$ cat config.mk
export PLATFORM = asap7
export DESIGN_NAME = gbsha_fir_ntap
export DESIGN_NICKNAME = d
export VERILOG_FILES = /design/src/rtl/gbsha_fir_pkg.sv /design/src/rtl/gbsha_fir_tap.sv /design/src/rtl/gbsha_fir_ntap.sv
export SDC_FILE = /design/constraint.sdc
export NUM_CORES = 1
export LEC_CHECK = 0
export BUFFER_PORTS_ARGS = -buffer_cell BUFx4_ASAP7_75t_R
export CAP_MARGIN = 15
export CORE_UTILIZATION = 60
export CORNER = TC
export DETAILED_ROUTE_END_ITERATION = 16
export GPL_ROUTABILITY_DRIVEN = 0
export PLACE_DENSITY = 0.79
export SYNTH_ARGS = -nofsm -noshare
export SYNTH_HDL_FRONTEND = slang
export SYNTH_SLANG_ARGS = --single-unit
$ cat constraint.sdc
# times in ps, capacitances in fF
create_clock -name clk -period 1860 [get_ports clk]
set_input_delay 279 -clock clk [delete_from_list [all_inputs] [get_ports clk]]
set_output_delay 279 -clock clk [all_outputs]
set_load 1 [all_outputs]
$ cat src/rtl/gbsha_fir_pkg.sv
`default_nettype none
// ============================================================================
//  Module      : gbsha_fir_pkg
//  Description : Shared types and width helpers for the gbsha_fir_ntap FIR
//                core: controller state encoding, accumulator width, load
//                index width and output saturation limits.
//  Ports       : none (package)
//  Revision    : 1.0 - initial release
// ============================================================================
package gbsha_fir_pkg;

    // Controller state: coefficients are loaded first, then samples stream.
    typedef enum logic [0:0] {
        ST_LOAD = 1'b0,
        ST_RUN  = 1'b1
    } fir_state_e;

    // Full-precision accumulator width. The sum of N_TAPS products of two
    // BW_in-bit signed values needs clog2(N_TAPS) growth bits, so it
    // cannot overflow.
    function automatic int bw_acc(input int bw_in, input int n_taps);
        return 2 * bw_in + $clog2(n_taps);
    endfunction

    // Width of the coefficient load index. It is kept at least 1 bit wide
    // so that a single-tap build still has a legal vector.
    function automatic int idx_w(input int n_taps);
        return (n_taps > 1) ? $clog2(n_taps) : 1;
    endfunction

    // Largest value representable in a bw_out-bit signed output.
    function automatic int sat_hi(input int bw_out);
        return (1 << (bw_out - 1)) - 1;
    endfunction

    // Smallest value representable in a bw_out-bit signed output.
    function automatic int sat_lo(input int bw_out);
        return -(1 << (bw_out - 1));
    endfunction

endpackage : gbsha_fir_pkg
`default_nettype wire

$ cat src/rtl/gbsha_fir_tap.sv
`default_nettype none
// ============================================================================
//  Module      : gbsha_fir_tap
//  Description : One FIR tap. It holds a coefficient register and a delay
//                register and contains a signed multiplier. The product uses
//                the tap's incoming sample (d_i), which is the value the delay
//                register takes on this shift. The sum therefore sees the
//                post-shift delay line in the same cycle.
//  Ports       : clk        - clock
//                reset_n    - asynchronous active-low reset
//                clear_i    - clear the delay register (takes priority over shift)
//                coef_we_i  - write coef_i into the coefficient register
//                coef_i     - coefficient word
//                shift_i    - advance the delay line (d_q <= d_i)
//                d_i        - sample arriving from the previous stage
//                d_o        - registered sample, passed to the next stage
//                prod_o     - coef * d_i, full 2*BW_in-bit signed product
//  Revision    : 1.0 - initial release
// ============================================================================
module gbsha_fir_tap #(
    parameter int BW_in = 6
) (
    input  logic                      clk,
    input  logic                      reset_n,
    input  logic                      clear_i,
    input  logic                      coef_we_i,
    input  logic signed [BW_in-1:0]   coef_i,
    input  logic                      shift_i,
    input  logic signed [BW_in-1:0]   d_i,
    output logic signed [BW_in-1:0]   d_o,
    output logic signed [2*BW_in-1:0] prod_o
);

    localparam int c_PW = 2 * BW_in;

    logic signed [BW_in-1:0] coef_q, coef_d;
    logic signed [BW_in-1:0] dly_q,  dly_d;

    always_comb begin
        coef_d = coef_q;
        if (coef_we_i) begin
            coef_d = coef_i;
        end
    end

    always_comb begin
        dly_d = dly_q;
        if (clear_i) begin
            dly_d = '0;
        end else if (shift_i) begin
            dly_d = d_i;
        end
    end

    always_ff @(posedge clk or negedge reset_n) begin
        if (!reset_n) begin
            coef_q <= '0;
            dly_q  <= '0;
        end else begin
            coef_q <= coef_d;
            dly_q  <= dly_d;
        end
    end

    // Sign-extend both operands to the product width so that the multiply
    // is carried out at full precision.
    assign prod_o = c_PW'(coef_q) * c_PW'(d_i);
    assign d_o    = dly_q;

endmodule : gbsha_fir_tap
`default_nettype wire

$ cat src/rtl/gbsha_fir_ntap.sv
`default_nettype none
// ============================================================================
//  Module      : gbsha_fir_ntap
//  Description : Parametrised N-tap direct-form FIR core.
//                After reset, the core loads N_TAPS signed coefficients from
//                x_in, one per valid cycle. The first word goes to the tap
//                that multiplies the newest sample. The core then filters the
//                valid-qualified sample stream with a registered output that
//                has one cycle of latency.
//                A coef_reload request returns the core to the load state and
//                clears the delay line. The old coefficients stay in place
//                until they are overwritten.
//  Config      : GBSHA_FIR_SAT_EN - when defined, the scaled accumulator
//                saturates to the BW_out signed range. When not defined,
//                the output keeps the low BW_out bits (two's-complement wrap).
//  Ports       : clk         - clock, rising edge
//                reset_n     - asynchronous active-low reset
//                x_in        - sample (RUN) or coefficient word (LOAD)
//                in_valid    - qualifies x_in
//                coef_reload - request a return to LOAD
//                y_out       - registered filter output
//                out_valid   - one-cycle pulse when y_out is updated
//                loading     - high while in LOAD
//  Revision    : 1.0 - initial release
// ============================================================================
module gbsha_fir_ntap
    import gbsha_fir_pkg::*;
#(
    parameter int N_TAPS    = 4,
    parameter int BW_in     = 6,
    parameter int BW_out    = 8,
    parameter int OUT_SHIFT = 0
) (
    input  logic                     clk,
    input  logic                     reset_n,
    input  logic signed [BW_in-1:0]  x_in,
    input  logic                     in_valid,
    input  logic                     coef_reload,
    output logic signed [BW_out-1:0] y_out,
    output logic                     out_valid,
    output logic                     loading
);

    localparam int c_BW_ACC = bw_acc(BW_in, N_TAPS);
    localparam int c_IDX_W  = idx_w(N_TAPS);
    localparam int c_PW     = 2 * BW_in;

    localparam logic [c_IDX_W-1:0] c_IDX_LAST = c_IDX_W'(N_TAPS - 1);

    // ------------------------------------------------------------------
    // Controller state
    // ------------------------------------------------------------------
    fir_state_e           state_q, state_d;
    logic [c_IDX_W-1:0]   idx_q,   idx_d;

    logic                 w_load_wr;   // coefficient word accepted this cycle
    logic                 w_shift;     // sample accepted this cycle

    // State register
    always_ff @(posedge clk or negedge reset_n) begin
        if (!reset_n) begin
            state_q <= ST_LOAD;
            idx_q   <= '0;
        end else begin
            state_q <= state_d;
            idx_q   <= idx_d;
        end
    end

    // Next-state logic. A reload overrides everything, including a valid
    // word or sample presented in the same cycle.
    always_comb begin
        state_d = state_q;
        idx_d   = idx_q;
        if (coef_reload) begin
            state_d = ST_LOAD;
            idx_d   = '0;
        end else if (w_load_wr) begin
            if (idx_q == c_IDX_LAST) begin
                state_d = ST_RUN;
                idx_d   = '0;
            end else begin
                idx_d   = idx_q + 1'b1;
            end
        end
    end

    // Output / control decode
    always_comb begin
        loading   = (state_q == ST_LOAD);
        w_load_wr = (state_q == ST_LOAD) && in_valid && !coef_reload;
        w_shift   = (state_q == ST_RUN)  && in_valid && !coef_reload;
    end

    // ------------------------------------------------------------------
    // Tap chain
    // ------------------------------------------------------------------
    logic               [N_TAPS-1:0] w_coef_we;
    logic signed [BW_in-1:0]         w_tap_in [N_TAPS];
    logic signed [BW_in-1:0]         w_dly    [N_TAPS];
    logic signed [c_PW-1:0]          w_prod   [N_TAPS];

    for (genvar k = 0; k < N_TAPS; k++) begin : g_tap
        if (k == 0) begin : g_head
            assign w_tap_in[k] = x_in;
        end else begin : g_chain
            assign w_tap_in[k] = w_dly[k-1];
        end

        assign w_coef_we[k] = w_load_wr && (idx_q == c_IDX_W'(k));

        gbsha_fir_tap #(
            .BW_in     (BW_in)
        ) u_tap (
            .clk       (clk),
            .reset_n   (reset_n),
            .clear_i   (coef_reload),
            .coef_we_i (w_coef_we[k]),
            .coef_i    (x_in),
            .shift_i   (w_shift),
            .d_i       (w_tap_in[k]),
            .d_o       (w_dly[k]),
            .prod_o    (w_prod[k])
        );
    end

    // The oldest sample leaves the line here and nothing reads it.
    logic w_unused_tail;
    assign w_unused_tail = ^w_dly[N_TAPS-1];

    // ------------------------------------------------------------------
    // Accumulate and scale
    // ------------------------------------------------------------------
    logic signed [c_BW_ACC-1:0] w_acc;
    logic signed [c_BW_ACC-1:0] w_scaled;
    logic signed [BW_out-1:0]   w_out;

    always_comb begin
        w_acc = '0;
        for (int k = 0; k < N_TAPS; k++) begin
            w_acc = w_acc + c_BW_ACC'(w_prod[k]);
        end
    end

    assign w_scaled = w_acc >>> OUT_SHIFT;

`ifdef GBSHA_FIR_SAT_EN
    // Clamping is needed only when the output is narrower than the
    // accumulator. Otherwise every scaled value already fits.
    localparam bit c_SAT_NEEDED = (BW_out < c_BW_ACC);
    localparam logic signed [c_BW_ACC-1:0] c_SAT_HI = c_BW_ACC'(sat_hi(BW_out));
    localparam logic signed [c_BW_ACC-1:0] c_SAT_LO = c_BW_ACC'(sat_lo(BW_out));
    localparam logic signed [BW_out-1:0]   c_OUT_MAX = BW_out'(sat_hi(BW_out));
    localparam logic signed [BW_out-1:0]   c_OUT_MIN = BW_out'(sat_lo(BW_out));

    always_comb begin
        w_out = BW_out'(w_scaled);
        if (c_SAT_NEEDED) begin
            if (w_scaled > c_SAT_HI) begin
                w_out = c_OUT_MAX;
            end else if (w_scaled < c_SAT_LO) begin
                w_out = c_OUT_MIN;
            end
        end
    end
`else
    assign w_out = BW_out'(w_scaled);
`endif

    // ------------------------------------------------------------------
    // Output register
    // ------------------------------------------------------------------
    logic signed [BW_out-1:0] y_q, y_d;
    logic                     ov_q, ov_d;

    always_comb begin
        y_d  = w_shift ? w_out : y_q;
        ov_d = w_shift;
    end

    always_ff @(posedge clk or negedge reset_n) begin
        if (!reset_n) begin
            y_q  <= '0;
            ov_q <= 1'b0;
        end else begin
            y_q  <= y_d;
            ov_q <= ov_d;
        end
    end

    assign y_out     = y_q;
    assign out_valid = ov_q;

endmodule : gbsha_fir_ntap
`default_nettype wire
# Word-level counts from Yosys, hierarchy flattened
# Cells that the tools add are included.
op_classes:
  mul: 4
  bitwise_logic: 1
  addsub: 4
  magnitude_cmp: 0
  reduce_logical: 14
  n_shift: 0
  eq_ne: 3
  div: 0
  n_mux: 12
op_table:
  columns: ["op", "n"]
  rows:
  - ["two-way mux 6 bit", 6]
  - ["multiplier 6 x 6 -> 8 bit", 4]
  - ["adder 8 bit", 3]
  - ["logical AND 1 bit", 8]
  - ["two-way mux 2 bit", 3]
  - ["nonzero test 2 bit", 3]
  - ["equality test 2 bit (second input constant)", 2]
  - ["two-way mux 1 bit", 3]
  - ["adder 2 x 1 -> 2 bit (second input constant)", 1]
  - ["equality test 2 x 1 -> 1 bit (second input constant)", 1]
  - ["zero test 2 bit", 1]
  - ["AND reduction 2 bit", 1]
  - ["zero test 1 bit", 1]
  - ["inverter 1 bit", 1]
word_totals:
  reg_bits: 54
  output_inout_bits: 10
  latchBits: 0
  wordCells: 49
  n_memories: 0
  inputBits: 10
  ramBits: 0
  rom_bits: 0

# Depth between registers and ports, before layout
# Gate-level depths: netlist of run 1.
depth:
  depth_word: 5
  mapped_depth: 24
  depth_no_buf: 23

# Modules after synthesis
# From an unflattened synthesis of run 1, not the netlist that was laid out.
hier_totals:
  hier_cells: 1242
  area_unflattened_um2: 146.237
modules_own_cells:
  columns: ["mod", "instances", "cells_each", "seq_area_each_um2", "area_each_um2"]
  rows:
  - ["gbsha_fir_tap at g_tap[0].u_tap ...", 2, 286, 4.549, 32.805]
  - ["gbsha_fir_tap at g_tap[2].u_tap ...", 2, 271, 4.549, 32.047]
  - ["gbsha_fir_ntap", 1, 128, 4.549, 16.534]

# Least setup slack after synthesis of run 1
# OpenSTA, ideal clock, no wires.
synth_path:
  path_type: "input port to flip-flop"
  startpoint: "input x_in[0]"
  endpoint: "register y_q[7], in the netlist y_out[7]"
  path_slack_ps: 780.2
  arrival_ps: 1060.8
  stages: 23
  t_required_ps: 1841.0
  n_path_buf: 2
  setup_ps: 19.0
  path_cell_list: "BUFx2 BUFx2 AND2x2 INVx1 FAx1 FAx1 INVx1 FAx1 INVx1 FAx1 INVx1 FAx1 INVx1 FAx1 INVx1 FAx1 MAJx2 MAJx2 XNOR2x2 AND3x1 OR3x1 AO211x2 AO31x2"
synth_between:
  elab_chain_len: 4
synth_rtl:
  columns: ["element", "line", "text"]
  rows:
  - ["from (decl)", "gbsha_fir_ntap.sv:36", "input logic signed [BW_in-1:0] x_in,"]
  - ["multiplier 6 x 6 -> 8 bit", "gbsha_fir_tap.sv:67", "assign prod_o = c_PW'(coef_q) * c_PW'(d_i);"]
  - ["adder 8 bit (3 in series)", "gbsha_fir_ntap.sv:141", "w_acc = w_acc + c_BW_ACC'(w_prod[k]);"]
  - ["to (signal assigned)", "gbsha_fir_ntap.sv:186", "y_q <= y_d;"]
  - ["to (decl)", "gbsha_fir_ntap.sv:173", "logic signed [BW_out-1:0] y_q, y_d;"]
# Every way passes these cells.
# A chain may end at the register's enable or synchronous reset.

# Worst setup path after layout of run 1
# Same ends and word-level chain as after synthesis.

==> metrics.txt, run 1 <==
run status=complete, no violations; CTS H-Tree Depth=2; Root Buffer=BUFx4; crit path capture type=flip-flop; die width=around 14 um; Initial Utilization=61.5%; CP max stage delay=approximately 80 ps; WL per Instance=2.00 um; largest delay contributor family on the critical path=adder cells; die area=about 200 um^2; CP max FO=16; final setup TNS=0 ps; Slew headroom=between 30% and 40%; ANT cells=0; cell mode on critical path=FAx1; Startpoint Class=input pin; pwr dens=around 1900 mW/mm^2; total vias in the final route=5,523; syn avg cell area=0.130 um^2; Yosys reg bits=54; VDD IR max=roughly 750 uV; sequential area share after synthesis=23.2%; Final Cycle Share=between 50% and 60%; Slew @ Worst Pin=207 ps; Die Span Y=between 10 and 15 um; pin count of the biggest net entering global routing=55; CTS max path bufs=2; final net count=approximately 800; Ports=20; post-synth design cell area=88.4 um^2; Vias/cell=slightly below 7; Total Routing Usage GR=10.5%; CTS tree=done; required time of the critical path=roughly 1900 ps; Tmin final=slightly above 1000 ps; Iteration-0 DRC Markers=roughly 150; port bufs=19; Detail Placement HPWL=1300 um; total grt overflow=0; P&R area growth vs syn=5.28%; WS Path Type=in2reg; buffer count from post-CTS setup fixing=0; Hold Buf Count CTS=0; Final ANT Viol Nets=0; DP Area=roughly 90 um^2; Routed WL=about 1600 um; fin area=~93 um^2; Pre-antenna DRT Iters=4; Distinct cells, synth=34; Critical Path AT=1085 ps; first-pass GRT wire length=about 2600 um; row count=44; Slowest-stage cell, CP=FAx1; cell count after synthesis=about 680; clock buffer count from CTS=5; Hold Path Class=reg2reg; max_cap viols=0; share of cells above drive strength 1=a little under a third; Synth warnings=1; CP bufs+invs=7; Worst-Skew Late Latency=63 ps; Core ar.=roughly 140 um^2; CTS Sinks=54; Gates resized, CTS repair=0; clk slew on worst S/H paths=33 ps; number of global-route vias before repair=approximately 5,300; Final setup viols=0; Remaining DRCs=0; unrepaired setup endpoints after global routing=false; maximum clock frequency=about 0.96 GHz; clk_skew=roughly 4.2 ps; Final Max Slew Viols=0; final hold violation count=0; static leakage=between 70 and 80 nW; worst path cell trace=BUFx4 -> AND2x2 -> INVx1 -> FAx1 -> FAx1 -> INVx1 -> FAx1 -> INVx1 -> FAx1 -> INVx1 -> FAx1 -> INVx1 -> FAx1 -> INVx1 -> FAx1 -> MAJx2 -> MAJx2 -> XNOR2x2 -> AND3x1 -> OR3x1 -> AO211x2 -> AO31x2
-- kinds of logic after synthesis --
| kind of cell | count (synthesis) | share of synthesized area, % |
|---|---|---|
| other | 1 | 0.0495 |
| and+or+nand+nor | 212 | 21.7 |
| buffers and inverters | 160 | 9.82 |
| AOI/OAI and AO/OA | 88 | 12.1 |
| adders and majority gates | 81 | 18.1 |
| xor gates and xnor gates | 83 | 15.1 |
| DFF | 54 | 23.2 |
-- cell usage after synthesis --
cell         instances  area share (%)
AND4x1               1            0.12
OR3x1               12             1.2
AO211x2              4             1.1
NAND2x1             41             4.1
AND2x2              38             3.8
XOR2x2              24             4.4
INVx1              118             5.8
OA21x2              27             3.1
INVx2                2            0.13
XNOR2x2             55              10
MAJx2                8             1.2
DFFASRHQNx1         54              23
BUFx3                7            0.69
AOI211x1             3            0.59
NOR3x1               2            0.36
AO21x1              15             1.5
NOR2x1              70             6.9
TIEHIx1              1           0.050
NOR2x2               1            0.17
AOI21x1              4            0.53
OAI21x1              8             1.1
OA211x2              9             1.2
XNOR2x1              4            0.79
BUFx2               27             2.2
OR2x2               29             2.9
FAx1                73              17
BUFx6f               4            0.66
AND3x1               9            0.89
OR4x1                5            0.58
AO31x2               1            0.26
OA222x2              1            0.20
NAND3x1              4            0.73
OAI22x1             16             2.6
BUFx4f               2            0.26
-- metal layers --
| metal | vias to the layer above | wire [um] | GRT usage, % |
|---|---|---|---|
| M1 | 1919 | - | - |
| M2 | 3251 | 533 | 23.3 |
| M3 | 326 | 890 | 23.3 |
| M4 | 27 | 163 | 2.02 |
| M5 | 0 | 31 | 1.92 |
| M6 | 0 | 0 | 0 |
| M7 | - | 0 | 0 |
-- where the power goes --
group / switching (mW) / leakage [nW] / total [mW] / internal [mW]
logic: 0.0520 / 64.7 / 0.108 / 0.0556
registers: 0.0111 / 9.04 / 0.0467 / 0.0356
clock network: 0.0129 / 1.20 / 0.0209 / 0.00798
-- flip-flops by register name, indices dropped and copies added (netlist names) --
signal and count:
y_out 8, out_valid 1, state_q 1, g_tap.u_tap.coef_q 24, idx_q 2, g_tap.u_tap.d_o 18
-- worst register-to-register path, delay by kind of cell, from the launching register on --
kind / cells / stage delay (ps)
AOI/OAI and AO/OA: 2 / 49
xor gates and xnor gates: 1 / 36
adders and majority gates: 9 / 458
buffers and inverters: 7 / 137
DFF: 1 / 116
and+or+nand+nor: 3 / 99
-- layout make-up --
type                    count  area, um^2
tie cells                  54        2.36
inverters                 120        5.28
well taps                  88        2.57
clock buffers               6       0.714
multi-input cells         464        59.2
repair buffers             20        2.03
fillers                   745        50.7
clock inverters             2       0.437
flip-flops and latches     54        20.5
-- stage by stage --
stage / setup WS, ps / hold WS [ps] / std cells / utilization [%] / power, mW
2_1_floorplan: 780 / 61.6 / 732 / - / 0.145
3_3_place_gp: 769 / 67.0 / 800 / 63.9 / 0.153
3_5_place_dp: 755 / 66.9 / 800 / 63.9 / 0.155
4_1_cts: 821 / 66.2 / 808 / 64.7 / 0.176
5_1_grt: 787 / 67.7 / 808 / 64.7 / 0.182
6_report: 822 / 66.5 / 808 / 64.7 / 0.175
-- layout by cell type (no fill, tap or decap), types with 3 or more instances in the layout --
| master | n |
|---|---|
| OR2x2 | 29 |
| OAI22x1 | 16 |
| AO21x1 | 15 |
| AND3x1 | 9 |
| INVx1 | 118 |
| AO211x2 | 4 |
| AOI211x1 | 3 |
| AOI21x1 | 4 |
| OA21x2 | 27 |
| OR4x1 | 5 |
| MAJx2 | 8 |
| DFFASRHQNx1 | 54 |
| XNOR2x2 | 55 |
| NOR2x1 | 70 |
| XNOR2x1 | 4 |
| OR3x1 | 12 |
| OAI21x1 | 8 |
| AND2x2 | 38 |
| TIEHIx1 | 54 |
| NAND3x1 | 4 |
| XOR2x2 | 24 |
| BUFx4 | 24 |
| NAND2x1 | 41 |
| FAx1 | 73 |
| OA211x2 | 9 |
-- worst paths after layout --
path / to / from / slack [ps] / cells past startpoint
setup reg to reg: y_out[7] / g_tap[0].u_tap.d_o[0] / 949 / 22
hold / removal: g_tap[2].u_tap.d_o[5] / g_tap[2].u_tap.d_o[5] / 67 / 1
setup / recovery: y_out[7] / x_in[0] / 822 / 22
min in group asynchronous: y_out[3] / reset_n / 234 / 1
max in group asynchronous: g_tap[1].u_tap.d_o[5] / reset_n / 1588 / 1
hold reg to reg: g_tap[2].u_tap.d_o[5] / g_tap[2].u_tap.d_o[5] / 67 / 1
(Power assumes the default switching activity.)
==> inputs of run 2 (changes only) <==
--- a/config.mk
+++ b/config.mk
@@ -7,7 +7,7 @@
 export LEC_CHECK = 0
 export BUFFER_PORTS_ARGS = -buffer_cell BUFx4_ASAP7_75t_R
 export CAP_MARGIN = 15
-export CORE_UTILIZATION = 60
+export CORE_UTILIZATION = 57
 export CORNER = TC
 export DETAILED_ROUTE_END_ITERATION = 16
 export GPL_ROUTABILITY_DRIVEN = 0
==> constraint.sdc (replaced) <==
# times in ps, capacitances in fF
create_clock -name clk -period 950 [get_ports clk]
set_input_delay 142.5 -clock clk [delete_from_list [all_inputs] [get_ports clk]]
set_output_delay 142.5 -clock clk [all_outputs]
set_load 1 [all_outputs]
==> run 2 against run 1 <==
Compared with the run above:
- worst hold slack got worse by 7.1 ps
- final cell count up 0.87%
- count of clock-buffer cells in the layout decreased by 1
- setup slack got worse by 760 ps
- clock skew grew 0.088 ps
- critical endpoint unchanged
==> metrics.txt, run 2 (synthesis gave the netlist of run 1 again) <==
run status=complete, no violations; Pre-antenna DRT Iters=4 (unchanged); max_cap viols=0 (unchanged); clk slew on worst S/H paths=33 ps (about the same); number of global-route vias before repair=5,420 (+2.9%); first-pass GRT wire length=2660 um (+1.6%); port bufs=19 (unchanged); M4 wire len=144 um (-12%); CTS H-Tree Depth=2 (unchanged); DRT M2 WL=541 um (+1.5%); M3 WL=929 um (+4.4%); clk_skew=4.28 ps (+0.0877 ps); Final Cycle Share=between 90 and 100%; Core ar.=151 um^2 (+5.0%); Slew headroom=33.2% (-2.1 points); highest-count cells in the layout ignoring fill and taps=INVx1 (118), FAx1 (73), NOR2x1 (70), XNOR2x2 (55); maximum clock frequency=between 1 and 1.5 GHz; Sequential Power Share=26.7% (about the same); Setup Slack @ Placement=27.6 ps (-727 ps); die width=14.5 um (+2.2%); Routed WL=1640 um (+1.1%); Register Area=20.5 um^2 (unchanged); pwr dens=3670 mW/mm^2 (+95%); CTS max path bufs=2 (unchanged); WL per Instance=2.01 um (+0.24%); Tmin final=883 ps; share of cells above drive strength 1=32.0% (+0.47 points); final net count=807 (+0.62%); static leakage=75.4 nW (+0.64%); Int Pwr=0.193 mW (+95%); total grt overflow=0 (unchanged); Hold Path Class=reg2reg; Most flops, register=g_tap.u_tap.coef_q; Worst-Skew Late Latency=62 ps (about the same); Hold Buf Count CTS=0 (unchanged); Final ANT Viol Nets=0 (unchanged); Detail Placement HPWL=1330 um (+2.0%); CP max FO=8 (-8); Fillers=793 (+6.4%); die area=209 um^2 (+4.5%); Vias/cell=6.72 (-1.7%); Clock power frac=10.6% (-1.3 points); Slew @ Worst Pin=214 ps (+6.76 ps); Critical Path AT=931 ps (-154 ps); final setup margin=66.8 ps (-756 ps); row count=45 (+2.3%); Gates resized, CTS repair=0 (unchanged); Switching Fraction=43.6% (+0.20 points); P&R area growth vs syn=5.69%; pin count of the biggest net entering global routing=55 (unchanged); Net Switching=0.149 mW (+96%); final hold violation count=0 (unchanged); clock buffer count from CTS=5 (unchanged); buffer count from post-CTS setup fixing=0 (unchanged); multi-input combinational cell area=59.2 um^2 (unchanged); Remaining DRCs=0 (unchanged); Startpoint Class=flip-flop; Largest register FFs=24 (unchanged); Ports=20 (unchanged); ANT cells=0 (unchanged); DP Area=92.4 um^2 (+0.54%); fin area=93.4 um^2 (+0.39%); Die Span Y=14.5 um (+2.2%); crit path capture type=flip-flop; Final setup viols=0 (unchanged); Total Routing Usage GR=9.97% (-0.51 points); Final Max Slew Viols=0 (unchanged); total vias in the final route=5,475 (-0.87%); Iteration-0 DRC Markers=119 (-19%); final setup TNS=0 ps (unchanged); WS Path Type=reg2reg; VDD IR max=1690 uV (+120%); Initial Utilization=58.6% (-2.9 points); CTS Sinks=54 (unchanged); unrepaired setup endpoints after global routing=false; CTS tree=done; Comb power frac=62.7% (+1.3 points); Root Buffer=BUFx4; required time of the critical path=998 ps (-909 ps); most common cell after layout, fill and taps aside=INVx1
[run 2: routing by layer]
| metal | share of wire [%] | track usage [%] |
|---|---|---|
| M7 | 0 | 0 |
| M6 | 0 | 0 |
| M5 | 1.3 | 1.63 |
| M4 | 8.8 | 1.55 |
| M3 | 57 | 23.1 |
| M2 | 33 | 21.6 |
[run 2: critical path: stages (launching register included)]
cell and delay [ps]:
DFFASRHQNx1 104, NOR2x1 37, XOR2x2 41, XNOR2x2 38
XOR2x2 37, FAx1 67, OR3x1 50, AND2x2 30
FAx1 44, INVx1 21, FAx1 42, INVx1 19
FAx1 62, NOR2x1 31, FAx1 46, MAJx2 36
MAJx2 24, XNOR2x2 42, NAND3x1 18, AND3x1 29
AO211x2 26, AO31x2 21
[run 2: through the flow]
stage / instances / power [mW] / hold slack, ps / util, %
final: 815 / 0.343 / 59.4 / 61.9
after global routing: 815 / 0.356 / 61.5 / 61.9
after CTS: 815 / 0.344 / 58.5 / 61.9
after detailed placement: 807 / 0.308 / 59.4 / 61.2
after global placement: 807 / 0.304 / 59.0 / 61.2
after floorplan: 732 / 0.283 / 61.6 / -
[run 2: power groups by stage]
stage | clock, mW | combinational, mW | sequential, mW
floorplan | 0 | 0.205 | 0.0786
global placement | 0 | 0.211 | 0.0929
detailed placement | 0 | 0.215 | 0.0932
CTS | 0.0367 | 0.216 | 0.0913
global route | 0.0387 | 0.225 | 0.0928
finish | 0.0363 | 0.215 | 0.0917
[run 2: cell type report]
| class | instances | share of cell area, % |
|---|---|---|
| sequential | 54 | 21.9 |
| inverter | 120 | 5.65 |
| tap | 90 | 2.81 |
| tie | 54 | 2.53 |
| timing repair buffer | 25 | 2.64 |
| multi-input combinational | 464 | 63.4 |
| clock buffer | 5 | 0.546 |
| clock inverter | 3 | 0.546 |
[run 2: final timing paths]
kind / start / end / slack (ps) / cells after the start
setup / recovery: g_tap[2].u_tap.d_o[1] / y_out[7] / 67 / 21
hold / removal: g_tap[0].u_tap.d_o[0] / g_tap[0].u_tap.d_o[0] / 59 / 1
setup reg to reg: g_tap[2].u_tap.d_o[1] / y_out[7] / 67 / 21
hold reg to reg: g_tap[0].u_tap.d_o[0] / g_tap[0].u_tap.d_o[0] / 59 / 1
max in group asynchronous: reset_n / g_tap[1].u_tap.coef_q[2] / 809 / 1
min in group asynchronous: reset_n / y_out[5] / 88 / 1
==> inputs of run 3 (changes only) <==
--- a/config.mk
+++ b/config.mk
@@ -9,6 +9,7 @@
 export CAP_MARGIN = 15
 export CORE_UTILIZATION = 57
 export CORNER = TC
+export CTS_BUF_LIST = BUFx16f_ASAP7_75t_R
 export DETAILED_ROUTE_END_ITERATION = 16
 export GPL_ROUTABILITY_DRIVEN = 0
 export PLACE_DENSITY = 0.79
==> run 3 against run 2 <==
Compared with the run above:
- flip-flop and latch count stayed put
- first-iteration DRC count is 13% higher
- routed wire length grew 0.12%
- core utilization increased by 0.72 points
- setup slack better by 2.3 ps
- die area did not move
- register-to-register slack gained 4 ps
- cell area grew 1.2%
- via count increased by 0.46%
- clock skew down 0.37 ps
- global-route usage about the same
- clock power rose by 85%
- critical path type is now in2reg
- critical endpoint unchanged
==> metrics.txt, run 3 (synthesis gave the netlist of run 1 again) <==
run status=complete, no violations; Slowest-stage cell, CP=FAx1; die area=209 um^2 (unchanged); Reg2Reg Depth=21 (unchanged); Final Max Slew Viols=0 (unchanged); max_cap viols=0 (unchanged); most common cell after layout, fill and taps aside=INVx1; Slew headroom=33.4% (+0.22 points); largest delay contributor family on the critical path=adder cells; worst setup path endpoint=y_out[7]; share of cells above drive strength 1=32.0% (unchanged); Hold Buf Count CTS=0 (unchanged); row count=45 (unchanged); required time of the critical path=974 ps (-24 ps); Final setup viols=0 (unchanged); pin count of the biggest net entering global routing=55 (unchanged); CTS max path bufs=2 (unchanged); Die Span Y=14.5 um (unchanged); Total Routing Usage GR=9.98% (+0.010 points); Reg-to-Reg End=y_out[7]; CTS H-Tree Depth=2 (unchanged); Core ar.=151 um^2 (unchanged); Largest register FFs=24 (unchanged); buffer count from post-CTS setup fixing=0 (unchanged); Critical Path AT=905 ps (-27 ps); CP max FO=4 (-4); Final Util=62.6% (+0.72 points); pwr dens=3960 mW/mm^2 (+7.9%); Final Cycle Share=92.7% (-0.25 points); clock buffer count from CTS=5 (unchanged); Vias/cell=6.75 (+0.46%); Detail Placement HPWL=1330 um (unchanged); Final ANT Viol Nets=0 (unchanged); number of global-route vias before repair=5,446 (+0.48%); Fillers=775 (-2.3%); Hold Worst Slack=60.5 ps (+1.07 ps); Pre-antenna DRT Iters=4 (unchanged); Critical Path Source=x_in[0]; VDD IR max=1700 uV (+0.81%); Stages on worst setup path=22 (+4.8%); Remaining DRCs=0 (unchanged); CP bufs+invs=7 (+5); worst path cell trace=BUFx4 -> AND2x2 -> INVx1 -> FAx1 -> FAx1 -> INVx1 -> FAx1 -> INVx1 -> FAx1 -> INVx1 -> FAx1 -> INVx1 -> FAx1 -> INVx1 -> FAx1 -> MAJx2 -> MAJx2 -> XNOR2x2 -> AND3x1 -> OR3x1 -> AO211x2 -> AO31x2; CTS tree=done; Gates resized, CTS repair=0 (unchanged); overall power consumption=0.374 mW (+9.2%); Tmin final=881 ps (-2.35 ps); final hold violation count=0 (unchanged); unrepaired setup endpoints after global routing=false; final net count=807 (unchanged); clk slew on worst S/H paths=15 ps (-18 ps); CP max stage delay=79 ps (-25 ps); clk_skew=3.90 ps (-0.374 ps); WS Path Type=in2reg; WL per Instance=2.01 um (+0.12%); first-pass GRT wire length=2660 um (+0.11%); Hold Path Class=reg2reg; Slew @ Worst Pin=213 ps (-0.701 ps); total grt overflow=0 (unchanged); static leakage=77.4 nW (+2.6%); CTS Sinks=54 (unchanged); ANT cells=0 (unchanged); maximum clock frequency=1.14 GHz (+0.27%); Iteration-0 DRC Markers=134 (+13%); Routed WL=1640 um (+0.12%); cell mode on critical path=FAx1; die width=14.5 um (unchanged); P&R area growth vs syn=6.93%; R2R setup slack=70 ps (+4 ps); port bufs=19 (unchanged); R2R Path Start=g_tap[2].u_tap.d_o[1]; Worst-Skew Late Latency=44 ps (-18 ps); Ports=20 (unchanged); Root Buffer=BUFx16f; final setup TNS=0 ps (unchanged); highest-count cells in the layout ignoring fill and taps=INVx1 (118), FAx1 (73), NOR2x1 (70), XNOR2x2 (55); total vias in the final route=5,500 (+0.46%); Startpoint Class=input pin; crit path capture type=flip-flop; Most flops, register=g_tap.u_tap.coef_q; Initial Utilization=58.6% (unchanged)
run 3: cell types whose count changed in the layout (fill, tap and decap cells not counted):
cell     delta
BUFx4       -5
BUFx16f     +5
run 3: metrics by stage:
stage	cell area, um^2	instances	setup slack (ps)
after floorplan	90.7	732	6.70
after global routing	94.5	815	30.0
after CTS	94.5	815	67.0
after detailed placement	92.4	807	27.6
after global placement	92.4	807	46.1
final	94.5	815	69.1
run 3: cell type report:
cell class / instances / area, um^2 / area share (%)
clock buffer: 5 / 1.60 / 1.70
tie: 54 / 2.36 / 2.50
tap: 90 / 2.62 / 2.78
inverter: 120 / 5.28 / 5.59
clock inverter: 3 / 0.510 / 0.540
timing repair buffer: 25 / 2.46 / 2.61
multi-input combinational: 464 / 59.2 / 62.6
sequential: 54 / 20.5 / 21.7
run 3: per-layer routing:
| layer | up-vias | GRT usage, % | share of wire [%] | wire, um |
|---|---|---|---|---|
| M1 | 1933 | - | - | - |
| M2 | 3222 | 21.6 | 33 | 541 |
| M3 | 314 | 23.1 | 57 | 929 |
| M4 | 31 | 1.66 | 8.6 | 141 |
| M5 | 0 | 1.59 | 1.5 | 25 |
| M6 | 0 | 0 | 0 | 0 |
| M7 | - | 0 | 0 | 0 |
run 3: worst register-to-register path, stage delays in order, from the launching register on:
cell	delay (ps)
DFFASRHQNx1	98
NOR2x1	39
XOR2x2	41
XNOR2x2	38
XOR2x2	37
FAx1	67
OR3x1	51
AND2x2	30
FAx1	44
INVx1	21
FAx1	42
INVx1	19
FAx1	62
NOR2x1	31
FAx1	46
MAJx2	36
MAJx2	25
XNOR2x2	42
NAND3x1	18
AND3x1	29
AO211x2	26
AO31x2	21
run 3: worst min path at each step:
stage,start,end,slack (ps),depth (start not counted)
after floorplan,g_tap[2].u_tap.d_o[5],g_tap[2].u_tap.d_o[5],62,1
after global placement,g_tap[0].u_tap.d_o[0],g_tap[0].u_tap.d_o[0],59,1
after detailed placement,g_tap[0].u_tap.d_o[0],g_tap[0].u_tap.d_o[0],59,1
after CTS,g_tap[0].u_tap.d_o[0],g_tap[0].u_tap.d_o[0],59,1
after global routing,g_tap[0].u_tap.d_o[0],g_tap[0].u_tap.d_o[0],62,1
final,g_tap[0].u_tap.d_o[0],g_tap[0].u_tap.d_o[0],60,1
run 3: where the power goes:
part           switching (mW)  internal [mW]  total, mW
combinational           0.103          0.112      0.215
sequential             0.0220         0.0705     0.0925
clock                  0.0286         0.0384     0.0670
